[src/rtl/plot_sink.sv]
// rtl/plot_sink.sv - clipping pixel sink with FIFO buffering toward a framebuffer write port
//
// Purpose:
//   Samples a drawer's pixel stream every clock, discards off-screen pixels,
//   converts (x,y) to a linear framebuffer address, buffers accepted pixels and
//   drains them through a registered valid/ready write port. Tracks the
//   drawer's done level and reports when every accepted pixel has been written.
//
// Ports:
//   clk, rst                 clock (rising edge), synchronous active-high reset
//   vga_x/vga_y/vga_colour   pixel from drawer
//   vga_plot                 pixel valid, no backpressure toward the drawer
//   src_done                 drawer finished (level)
//   fb_addr/fb_colour/fb_we  framebuffer write request (registered)
//   fb_ready                 framebuffer accepts when fb_we && fb_ready
//   full                     FIFO holds DEPTH entries
//   busy                     work buffered, pending or drawer active
//   flush_done               all accepted pixels written after src_done
//   clip_count/drop_count    saturating event counters

module plot_sink #(
    parameter int WIDTH  = 160,
    parameter int HEIGHT = 120,
    parameter int DEPTH  = 16,
    parameter int ADDR_W = 15
) (
    input  logic              clk,
    input  logic              rst,
    input  logic [7:0]        vga_x,
    input  logic [6:0]        vga_y,
    input  logic [2:0]        vga_colour,
    input  logic              vga_plot,
    input  logic              src_done,
    output logic [ADDR_W-1:0] fb_addr,
    output logic [2:0]        fb_colour,
    output logic              fb_we,
    input  logic              fb_ready,
    output logic              full,
    output logic              busy,
    output logic              flush_done,
    output logic [15:0]       clip_count,
    output logic [15:0]       drop_count
);

    localparam int PTR_W   = $clog2(DEPTH);
    localparam int CNT_W   = PTR_W + 1;
    localparam int ENTRY_W = ADDR_W + 3;

    localparam logic [8:0]       X_LIM    = 9'(WIDTH);
    localparam logic [7:0]       Y_LIM    = 8'(HEIGHT);
    localparam logic [CNT_W-1:0] CNT_FULL = CNT_W'(DEPTH);

    typedef enum logic [1:0] {
        S_IDLE,
        S_ACTIVE,
        S_DRAIN,
        S_DONE
    } state_t;

    state_t state_q, state_d;

    logic [ENTRY_W-1:0] mem_q [DEPTH];
    logic [PTR_W-1:0]   wr_ptr_q, rd_ptr_q;
    logic [CNT_W-1:0]   count_q;

    logic [ADDR_W-1:0]  fb_addr_q;
    logic [2:0]         fb_colour_q;
    logic               fb_we_q;

    logic [15:0]        clip_q, drop_q;

    logic               in_range;
    logic [ADDR_W-1:0]  addr_calc;
    logic               hs;
    logic               pop;
    logic               push;
    logic               clip_evt;
    logic               drop_evt;
    logic [ENTRY_W-1:0] head;

    assign in_range  = ({1'b0, vga_x} < X_LIM) && ({1'b0, vga_y} < Y_LIM);

    // y*160 + x as two shifts and adds
    assign addr_calc = ADDR_W'({vga_y, 7'b0}) + ADDR_W'({vga_y, 5'b0}) + ADDR_W'(vga_x);

    assign hs   = fb_we_q && fb_ready;
    // Refill the output register whenever it is empty or emptying this edge
    assign pop  = (count_q != '0) && (!fb_we_q || hs);
    // A full FIFO still accepts if its head leaves on the same edge
    assign push = vga_plot && in_range && ((count_q != CNT_FULL) || pop);

    assign clip_evt = vga_plot && !in_range;
    assign drop_evt = vga_plot && in_range && !push;

    assign head = mem_q[rd_ptr_q];

    // Storage array is not reset; only the pointers and count define content
    always_ff @(posedge clk) begin
        if (push && !rst) begin
            mem_q[wr_ptr_q] <= {addr_calc, vga_colour};
        end
    end

    always_ff @(posedge clk) begin
        if (rst) begin
            wr_ptr_q <= '0;
            rd_ptr_q <= '0;
            count_q  <= '0;
        end else begin
            if (push) begin
                wr_ptr_q <= wr_ptr_q + 1'b1;
            end
            if (pop) begin
                rd_ptr_q <= rd_ptr_q + 1'b1;
            end
            case ({push, pop})
                2'b10:   count_q <= count_q + 1'b1;
                2'b01:   count_q <= count_q - 1'b1;
                default: count_q <= count_q;
            endcase
        end
    end

    always_ff @(posedge clk) begin
        if (rst) begin
            fb_addr_q   <= '0;
            fb_colour_q <= '0;
            fb_we_q     <= 1'b0;
        end else if (pop) begin
            fb_addr_q   <= head[ENTRY_W-1:3];
            fb_colour_q <= head[2:0];
            fb_we_q     <= 1'b1;
        end else if (hs) begin
            fb_we_q     <= 1'b0;
        end
    end

    always_ff @(posedge clk) begin
        if (rst) begin
            clip_q <= '0;
            drop_q <= '0;
        end else begin
            if (clip_evt && (clip_q != 16'hFFFF)) begin
                clip_q <= clip_q + 16'd1;
            end
            if (drop_evt && (drop_q != 16'hFFFF)) begin
                drop_q <= drop_q + 16'd1;
            end
        end
    end

    always_ff @(posedge clk) begin
        if (rst) begin
            state_q <= S_IDLE;
        end else begin
            state_q <= state_d;
        end
    end

    always_comb begin
        state_d = state_q;
        case (state_q)
            S_IDLE: begin
                if (src_done) begin
                    state_d = S_DRAIN;
                end else if (vga_plot) begin
                    state_d = S_ACTIVE;
                end
            end
            S_ACTIVE: begin
                if (src_done) begin
                    state_d = S_DRAIN;
                end
            end
            S_DRAIN: begin
                // Done only once nothing is buffered, presented or arriving
                if ((count_q == '0) && !fb_we_q && !push) begin
                    state_d = S_DONE;
                end
            end
            S_DONE: begin
                if (push) begin
                    state_d = S_DRAIN;
                end else if (!src_done) begin
                    state_d = S_IDLE;
                end
            end
            default: state_d = S_IDLE;
        endcase
    end

    assign fb_addr    = fb_addr_q;
    assign fb_colour  = fb_colour_q;
    assign fb_we      = fb_we_q;
    assign full       = (count_q == CNT_FULL);
    assign busy       = (count_q != '0) || fb_we_q ||
                        (state_q == S_ACTIVE) || (state_q == S_DRAIN);
    assign flush_done = (state_q == S_DONE);
    assign clip_count = clip_q;
    assign drop_count = drop_q;

endmodule

[config.mk]
export PLATFORM = asap7
export DESIGN_NAME = plot_sink
export DESIGN_NICKNAME = d
export VERILOG_FILES = /design/src/rtl/plot_sink.sv
export SDC_FILE = /design/constraint.sdc
export NUM_CORES = 1
export LEC_CHECK = 0
export ABC_CLOCK_PERIOD_IN_PS = 1045
export BUFFER_PORTS_ARGS = -buffer_cell BUFx2_ASAP7_75t_R
export CORE_MARGIN = 1.2
export CORE_UTILIZATION = 30
export CORNER = BC
export DETAILED_ROUTE_END_ITERATION = 10
export GPL_ROUTABILITY_DRIVEN = 1
export PLACE_DENSITY = 0.54
export REMOVE_ABC_BUFFERS = 1
export SLEW_MARGIN = 5
export SYNTH_ARGS = -nofsm -noshare
export SYNTH_HDL_FRONTEND = slang
export SYNTH_SLANG_ARGS = --single-unit
[constraint.sdc]
# times in ps, capacitances in fF
create_clock -name clk -period 1045 [get_ports clk]
set_clock_uncertainty 10 [all_clocks]
set_input_delay 313.5 -clock clk [delete_from_list [all_inputs] [get_ports clk]]
set_output_delay 313.5 -clock clk [all_outputs]
set_load 2 [all_outputs]
Word level (Yosys, flattened, before mapping). Memory sizes are Yosys's and may differ from the RTL's. A register that Yosys moved wholly into a read port is not among the register bits. Cells that the tools add are included.

$lt $le $gt $ge: 2. $add $sub $neg: 8. Equal/unequal tests: 13. Reductions and logical operators: 27. Multiplexer cells: 12.

Operator list (count): 16-bit by 1-bit adder with 16-bit output (second input constant) (2); 16-bit inequality test (second input constant) (2); 14-bit by 12-bit adder with 15-bit output (1); 15-bit by 8-bit adder with 15-bit output (1); 1-bit logical AND (12); 2-bit 2-to-1 mux (6); 5-bit one-hot mux with 2 select lines (1); 4-bit by 1-bit adder with 4-bit output (second input constant) (2); 8-bit less-than comparator (second input constant) (1); 2-bit one-hot mux with 4 select lines (1); 7-bit less-than comparator (second input constant) (1); 2-bit == test (second input constant) (3); 5-bit by 1-bit adder with 5-bit output (second input constant) (1); 5-bit == test (second input constant) (1); 5-bit logical NOT (1); 1-bit logical OR (5); 5-bit inequality test (second input constant) (1); 5-bit nonzero test (1); 5-bit by 1-bit subtractor with 5-bit output (second input constant) (1); 2-bit by 1-bit == test with 1-bit output (second input constant) (2); 1-bit logical NOT (4); 1-bit 2-to-1 mux (4); 2-bit inequality test (second input constant) (2); 4-bit AND reduction (1); other kinds (4) (5).

Bits in writable memories: 288. Memories: 1. Register bits: 48. Input port bits: 23.

Memories: mem_q (words 16, bits a word 18, rd ports 1, clocked after Yosys merged registers in 1, wr ports 1, line 62) `logic [ENTRY_W-1:0] mem_q [DEPTH];`.

Depth between registers and ports, before layout. Gate-level depths: netlist (run 1).

Depth after elaboration: 9. Gate-level depth with buffers: 13. Mapped depth without buffers: 11.

Least setup slack after synthesis (run 1). OpenSTA, ideal clock, no wires.

Kind: in2reg. From: in vga_y[2]. To: mem mem_q[10][14] in the netlist's numbering. Stages: 11. Path slack: 402.8 ps. Arrival: 617.1 ps. Data required time: 1019.8 ps. Buffers on the path: 2. Cell sequence: BUFx3 -> INVx1 -> FAx1 -> AND2x2 -> FAx1 -> INVx1 -> OA211x2 -> OA211x2 -> OAI21x1 -> BUFx3 -> AO31x2.

Longest elaborated chain between the ends: 7. Elaborated cells between the ends (all ways): 9. Classes of those cells: 2 x add/sub; 1 x order compare; 2 x mux; 4 x reduce/logical.

RTL lines: start, declared (line 30) `input logic [6:0] vga_y,`; branches (longest 7 deep; another with 14-bit by 12-bit adder with 15-bit output); end, declared (line 62).

Parallel ways; which one is timed is not known.

Worst setup path after layout (run 1).
From: in vga_y[2]. To: mem mem_q[0][11] in the netlist's numbering.

Same word-level chain as after synthesis.

==> impl_metrics.tcl, run 1 <==
set metrics [dict create \
    dieArea_sq_um 1020 \
    leakage_nw 179 \
    syn-instance-count 2076 \
    slew_headroom_pct 16.4 \
    drt_iter0_drc 453 \
    dpl.hpwl_um 3620 \
    num_vias 17600 \
    grt_use_total_pct 6.98 \
    worst-slew-pin-transition_ps 267 \
    avgViaCountPerCell 7.69 \
    place.gp.congestion 0.547 \
    pin_count 77 \
    cp-startpoint "vga_y[2]" \
    dp.cells 2249 \
    synth_area_sq_um 262 \
    antenna_left 0 \
    worstPathMaxFanout 10 \
    hold_violations 0 \
    synth_cell_types 38 \
    die_x_um 31.9 \
    cp.buffers_inverters 3 \
    design.core.area_sq_um 860 \
    numCtsBuffers 19 \
    grt_first_pass_wirelength_um 9120 \
    nets 2027 \
    wl_per_cell_um 2.71 \
    htree_levels 1 \
    clk_pin_slew_ps 16 \
    grt_max_degree 98 \
    path_cells "BUFx2 -> INVx1 -> FAx1 -> AND2x2 -> FAx1 -> INVx1 -> OA21x2" \
    n_antenna_cell 0 \
    netlist_top_cells_area "DFFHQNx1 (39%), NAND2x1 (8.4%), OA211x2 (7.0%), AO21x1 (6.8%), OA21x2 (4.3%)" \
    syn_to_final_growth_pct 2.98 \
    required_ps 1092 \
    async_flop_share_pct 0 \
    synth.ff_latch_count 354 \
    synth_common_cells "DFFHQNx1 (354), NAND2x1 (250), INVx1 (232), AO21x1 (203), OA211x2 (157)" \
    cts_setup_buffers 0 \
    startpoint_type "primary input" \
    vdd_ir_drop_max_uv 1660 \
    cts_hold_buf 0 \
    post_layout_nonfiller_instances 2282 \
    r2r_slack_ps 567 \
    synth_top_cell_area_share_pct 39.4 \
    root_buffer "BUFx8" \
    synth_ff_type "DFFHQNx1" \
    die_y_um 31.9 \
    synth_most_common_cell "DFFHQNx1" \
    clk_latency_ps 72 \
    wirelength_um 6180 \
    timing.final.crit_share_pct 62.9 \
    cp.arrival_ps 704 \
    cts_tree "built" \
    status "completed" \
    cp_slowest_cell "FAx1" \
    hold_path.class "reg2reg" \
    timing.fmax_ghz 1.52 \
    start_util_pct 30.5 \
    clockBufferDepth 3 \
    rsz0062_at_grt "no" \
    core.rowCount 108 \
    reg2reg_from "rd_ptr_q[0]$_SDFFE_PP0P_" \
    tns_ps 0 \
    seq_area_frac_synth_pct 39.4 \
    yosys.area.top_type "DFFHQNx1" \
    min_period_ps 657 \
    cap_violations 0 \
    port_buffers 76 \
    dr.pass1.iters 4 \
    setup_violations 0 \
    worst_path_largest_cell_delay_ps 141 \
    crit_family "adder cells" \
    overflow 0 \
    grt_pass1_vias 15900 \
    drive_gt1_share_pct 30.8 \
    drv_slew 0 \
    cts_resized 0 \
    ys_warn_count 1 \
    avgSynthCellArea_sq_um 0.126 \
    worstSetupEndpointType "flop" \
    min_from "clip_count[15]$_SDFFE_PP0P_" \
    cts.sinks 354 \
    p_per_area_nw_per_um2 6040 \
    drcViolationCount 0 \
    path_class "in2reg" \
]
-- per-layer routing --
metal	part of all wire (%)	routed length, um	vias up	global-route usage, %
M5	2.0	126	0	1.12
M6	0	0	0	0
M4	6.7	415	96	1.06
M2	42	2580	9893	16.8
M3	49	3050	813	14.7
M1	-	-	6750	-
M7	0	0	-	0
-- path summary, 6_finish.rpt --
| path | to | cells past startpoint |
|---|---|---|
| setup / recovery | mem_q[0][11]$_DFFE_PP_ | 7 |
| setup reg to reg | fb_addr[13]$_SDFFE_PP0P_ | 7 |
| hold / removal | clip_count[15]$_SDFFE_PP0P_ | 1 |
| hold reg to reg | clip_count[15]$_SDFFE_PP0P_ | 1 |
-- power breakdown --
| group | switching [mW] | total (mW) | internal, mW | leakage, nW |
|---|---|---|---|---|
| sequential | 0.0509 | 0.654 | 0.603 | 52.9 |
| clock | 0.190 | 0.407 | 0.216 | 8.25 |
| combinational | 0.269 | 0.567 | 0.297 | 118 |
| total | 0.510 | 1.63 | 1.12 | 179 |
-- sequential cells by signal, indices dropped and copies added, names as in the netlist --
signal and flops:
clip_count 16, fb_we 1, mem_q 288, drop_count 16, state_q 2, fb_colour 3
count_q 5, fb_addr 15, wr_ptr_q 4, rd_ptr_q 4
-- stage by stage --
step	worst slack, ps	cell area [sq um]	util (%)	hold slack (ps)	total power [mW]
floorplan	200	247	-	28.6	1.21
global placement	319	261	30.4	30.5	1.23
detailed placement	312	261	30.4	31.4	1.24
CTS	386	270	31.4	32.2	1.63
global route	367	270	31.4	34.0	1.67
finish	388	270	31.4	32.7	1.63
-- cell families (layout without fill, tap and decap cells) --
| group | Yosys count | in the layout | share of synthesized area (%) |
|---|---|---|---|
| flip-flops | 354 | 354 | 39.4 |
| adder cells (fa/ha/maj) | 5 | 5 | 0.390 |
| AND/OR/NAND/NOR | 724 | 724 | 24.8 |
| AO/OA/AOI/OAI | 556 | 556 | 24.3 |
| buffers and inverters | 413 | 348 | 9.57 |
| XOR/XNOR | 24 | 24 | 1.48 |
-- layout make-up --
type	instances	area, sq um
inverters	232	10.1
clock inverters	6	0.816
multi-input cells	1309	134
repair buffers	83	6.21
clock buffers	27	7.77
flip-flops and latches	354	103
well taps	271	7.90
fillers	3862	590
-- cells in the final DEF (no fill, tap or decap), drive strengths merged --
cell,Yosys,routed
DFFHQN,354,354
NAND2,250,250
INV,232,237
AO21,203,203
OA211,157,157
AND2,127,127
OA21,110,110
BUF,181,110
NOR2,99,99
OR3,92,92
AND3,65,65
OA31,37,37
OR4,33,33
AND4,28,28
XNOR2,21,21
AO31,18,18
OR2,17,17
OAI21,11,11
OA22,8,8
AOI21,7,7
AND5,6,6
FA,5,5
OR5,3,3
XOR2,3,3
NOR3,3,3
OAI22,2,2
AOI211,2,2
NAND3,1,1
AO221,1,1
CKINVDC,0,1
Power figures use the tool's default switching activity.
==> run 2, diff against run 1 <==
ABC_CLOCK_PERIOD_IN_PS = 670   (was 1045)
clock period = 670 ps   (was 1045 ps; I/O delays follow)
==> run 2 against run 1 <==
Effect of this change:
- die area unchanged
- design area is 0.28% lower
- sequential power up 53%
- core utilization decreased by 0.086 points
- power rose by 52%
- combinational power grew 58%
- largest power group unchanged
- register-to-register slack lost 250 ps
- non-clock buffer count up 3
- wire length up 0.26%
==> impl_metrics.tcl, run 2 (synthesis results as in run 1) <==
set metrics [dict create \
    status "completed" \
    grt_pass1_vias 15800 \
    n_antenna_cell 0 \
    htree_levels 1 \
    cap_violations 0 \
    die_x_um 31.9 \
    final_common_cell "DFFHQNx1" \
    syn_to_final_growth_pct 2.70 \
    pin_count 77 \
    avgViaCountPerCell 7.72 \
    regMostFlops "mem_q" \
    path_class "in2reg" \
    root_buffer "BUFx8" \
    hold_violations 0 \
    rsz0062_at_grt "no" \
    nets 2030 \
    fill_cells 3850 \
    grt_use_total_pct 7.01 \
    startpoint_type "primary input" \
    dieArea_sq_um 1020 \
    layout_common_cells "DFFHQNx1 (353), NAND2x1 (250), INVx1 (232)" \
    register_area_sq_um 103 \
    worst-slew-pin-transition_ps 235 \
    wirelength_um 6190 \
    clockBufferDepth 3 \
    clk_pin_slew_ps 14 \
    cts_hold_buf 0 \
    antenna_left 0 \
    worstPathMaxFanout 10 \
    cts_tree "built" \
    drive_gt1_share_pct 30.8 \
    cts_setup_buffers 0 \
    core.rowCount 108 \
    wl_per_cell_um 2.71 \
    required_ps 718 \
    dr.pass1.iters 4 \
    timing.fmax_ghz 1.83 \
    drv_slew 0 \
    port_buffers 76 \
    timing.final.crit_share_pct 81.6 \
    largest_reg_flops 288 \
    setup_violations 0 \
    drcViolationCount 0 \
    worstSetupEndpointType "flop" \
    place.gp.congestion 0.551 \
    pre_cts_ws_ps 51.5 \
    grt_max_degree 102 \
    vdd_ir_drop_max_uv 2880 \
    hold_path.class "reg2reg" \
    finalPower_mw 2.47 \
    final_util_pct 31.3 \
    clk_latency_ps 70 \
    post_dp_cell_area_sq_um 261 \
    whs_ps 31.9 \
    num_vias 17600 \
    start_util_pct 30.5 \
    die_y_um 31.9 \
    drt_iter0_drc 349 \
    p_per_area_nw_per_um2 9180 \
    slew_headroom_pct 26.7 \
    timing.final.ws_setup_ps 123 \
    dpl.hpwl_um 3620 \
    multi_input_area_sq_um 134 \
    cp.arrival_ps 595 \
    grt_first_pass_wirelength_um 9140 \
    cts.sinks 354 \
    cts_resized 0 \
    numCtsBuffers 19 \
    leakage_nw 178 \
    design.core.area_sq_um 860 \
    overflow 0 \
    post-route-cell-area_sq_um 269 \
    min_period_ps 547 \
]
-- run 2: final cells by class --
class / instances / area share, %
Timing Repair Buffer: 86 / 2.41
Tap cell: 271 / 2.94
Clock inverter: 3 / 0.276
Inverter: 232 / 3.77
Multi-Input combinational cell: 1309 / 49.7
Sequential cell: 354 / 38.4
Clock buffer: 29 / 2.54
-- run 2: critical path, cell delays in order --
cell and delay, ps:
BUFx2 23, INVx1 15, FAx1 84, AND2x2 32, FAx1 143, INVx1 63, OA21x2 28
-- run 2: worst paths after layout --
| path | to | start | cells past startpoint | slack, ps |
|---|---|---|---|---|
| setup reg to reg | count_q[3]$_SDFFE_PP0P_ | count_q[3]$_SDFFE_PP0P_ | 12 | 320 |
| hold / removal | clip_count[15]$_SDFFE_PP0P_ | clip_count[15]$_SDFFE_PP0P_ | 1 | 32 |
| setup / recovery | mem_q[2][11]$_DFFE_PP_ | vga_y[2] | 7 | 123 |
| hold reg to reg | clip_count[15]$_SDFFE_PP0P_ | clip_count[15]$_SDFFE_PP0P_ | 1 | 32 |
-- run 2: per-layer routing --
metal	track usage [%]	vias to the layer above	routed length, um
M7	0	-	0
M6	0	0	0
M4	1.06	97	380
M2	16.5	9973	2590
M5	1.29	0	142
M3	14.9	814	3080
M1	-	6755	-
-- run 2: report_power, final --
part	leakage, nW	switching [mW]	total [mW]	internal, mW
Sequential	52.9	0.0623	1.00	0.942
Combinational	118	0.438	0.896	0.459
Clock	6.87	0.285	0.568	0.283
-- run 2: per-stage QoR --
step,TNS (ps),std cells
CTS,0,2284
global route,0,2284
finish,0,2284
global placement,0,2252
detailed placement,0,2252
floorplan,-3654,1895
==> run 3, diff against run 2 <==
ABC_CLOCK_PERIOD_IN_PS = 479   (was 670)
PLACE_DENSITY = 0.55   (was 0.54)
clock period = 479 ps   (was 670 ps; I/O delays follow)
==> run 3 against run 2 <==
Effect of this change:
- sequential share of layout area down 0.72 points
- highest routed layer unchanged
- worst setup slack worse by 31 ps
- cell count up 1.9%
==> impl_metrics.tcl, run 3 (synthesis results as in run 1) <==
set metrics [dict create \
    dpl.hpwl_um 3840 \
    worst_path_largest_cell_delay_ps 69 \
    dieArea_sq_um 1020 \
    antenna_left 0 \
    post_layout_nonfiller_instances 2327 \
    status "completed" \
    nets 2071 \
    n_antenna_cell 0 \
    die_y_um 31.9 \
    drcViolationCount 0 \
    regMostFlops "mem_q" \
    die_x_um 31.9 \
    worstPathMaxFanout 16 \
    pre_cts_ws_ps 20.3 \
    layout_common_cells "DFFHQNx1 (353), NAND2x1 (250), INVx1 (232)" \
    num_vias 17800 \
    cts_setup_buffers 0 \
    grt_max_degree 76 \
    clk_pin_slew_ps 13 \
    cap_violations 0 \
    cts_resized 0 \
    cts_hold_buf 0 \
    dp.cells 2292 \
    grt_first_pass_wirelength_um 9090 \
    timing.final.crit_share_pct 80.8 \
    pin_count 77 \
    root_buffer "BUFx8" \
    cts_tree "built" \
    final_util_pct 31.9 \
    dr.pass1.iters 4 \
    core.rowCount 108 \
    p_per_area_nw_per_um2 13100 \
    hold_path.class "reg2reg" \
    cp_slowest_cell "FAx1" \
    timing.fmax_ghz 2.59 \
    wl_per_cell_um 2.65 \
    cts.sinks 354 \
    overflow 0 \
    worst-slew-pin-transition_ps 262 \
    setup_violations 0 \
    clk_latency_ps 72 \
    timing.final.ws_setup_ps 92.2 \
    vdd_ir_drop_max_uv 4330 \
    min_period_ps 387 \
    clockBufferDepth 3 \
    design.core.area_sq_um 860 \
    required_ps 531 \
    hold_violations 0 \
    startpoint_type "primary input" \
    grt_pass1_vias 15800 \
    numCtsBuffers 20 \
    slew_headroom_pct 18.0 \
    whs_ps 32.8 \
    worstSetupEndpointType "flop" \
    wirelength_um 6170 \
    fill_cells 3844 \
    cp.buffers_inverters 4 \
    avgViaCountPerCell 7.63 \
    drv_slew 0 \
    rsz0062_at_grt "no" \
    htree_levels 1 \
    path_cells "BUFx2 -> INVx1 -> FAx1 -> AND2x2 -> FAx1 -> INVx1 -> OA211x2 -> OA211x2 -> OR3x1 -> BUFx3 -> AO31x2" \
    final_common_cell "DFFHQNx1" \
    grt_use_total_pct 6.96 \
    leakage_nw 185 \
    drt_iter0_drc 322 \
    cp.arrival_ps 439 \
    largest_reg_flops 288 \
    crit_family "adder cells" \
    place.gp.congestion 0.558 \
    drive_gt1_share_pct 32.3 \
    port_buffers 76 \
    path_class "in2reg" \
    finalPower_mw 3.59 \
    syn_to_final_growth_pct 4.67 \
    start_util_pct 30.5 \
]
run 3: cell types whose count changed in the layout (fill, tap and decap cells not counted), sizes merged:
cell | before | now
CKINVDC | 2 | 1
BUF | 115 | 156
INV | 233 | 236
run 3: layout make-up:
cell class                      count  area, sq um  share of cell area, %
Tap cell                          271         7.90                   2.88
Inverter                          232         10.1                   3.70
Sequential cell                   354          103                   37.7
Clock inverter                      5        0.714                  0.261
Clock buffer                       30         8.16                   2.98
Multi-Input combinational cell   1309          134                   48.7
Timing Repair Buffer              126         10.3                   3.77
run 3: path summary, 6_finish.rpt:
kind	start	end	slack, ps	depth (start not counted)
min	clip_count[15]$_SDFFE_PP0P_	clip_count[15]$_SDFFE_PP0P_	33	1
min reg2reg	clip_count[15]$_SDFFE_PP0P_	clip_count[15]$_SDFFE_PP0P_	33	1
max reg2reg	wr_ptr_q[3]$_SDFFE_PP0P_	mem_q[4][16]$_DFFE_PP_	158	6
max	vga_y[0]	mem_q[4][14]$_DFFE_PP_	92	11
run 3: routing by layer:
| metal | global-route usage [%] | wire (um) | up-vias |
|---|---|---|---|
| M7 | 0 | 0 | - |
| M6 | 0 | 0 | 0 |
| M5 | 0.866 | 82 | 0 |
| M4 | 1.17 | 436 | 65 |
| M3 | 14.4 | 2980 | 836 |
| M2 | 17.2 | 2670 | 10000 |
| M1 | - | - | 6839 |
run 3: metrics by stage:
step           TNS, ps  cell area, sq um
2_1_floorplan    -7874               247
3_3_place_gp         0               265
3_5_place_dp         0               265
4_1_cts              0               274
5_1_grt              0               274
6_report             0               274
run 3: power by group:
part / switching (mW) / internal, mW / total [mW]
clock: 0.415 / 0.488 / 0.903
combinational: 0.613 / 0.656 / 1.27
sequential: 0.101 / 1.32 / 1.42
total: 1.13 / 2.46 / 3.59
run 3: worst register-to-register path: stages (launching register included):
cell and delay, ps:
DFFHQNx1 79, INVx1 64, OR4x1 40, OR3x1 47, BUFx3 38, NAND2x1 12
OA31x2 21
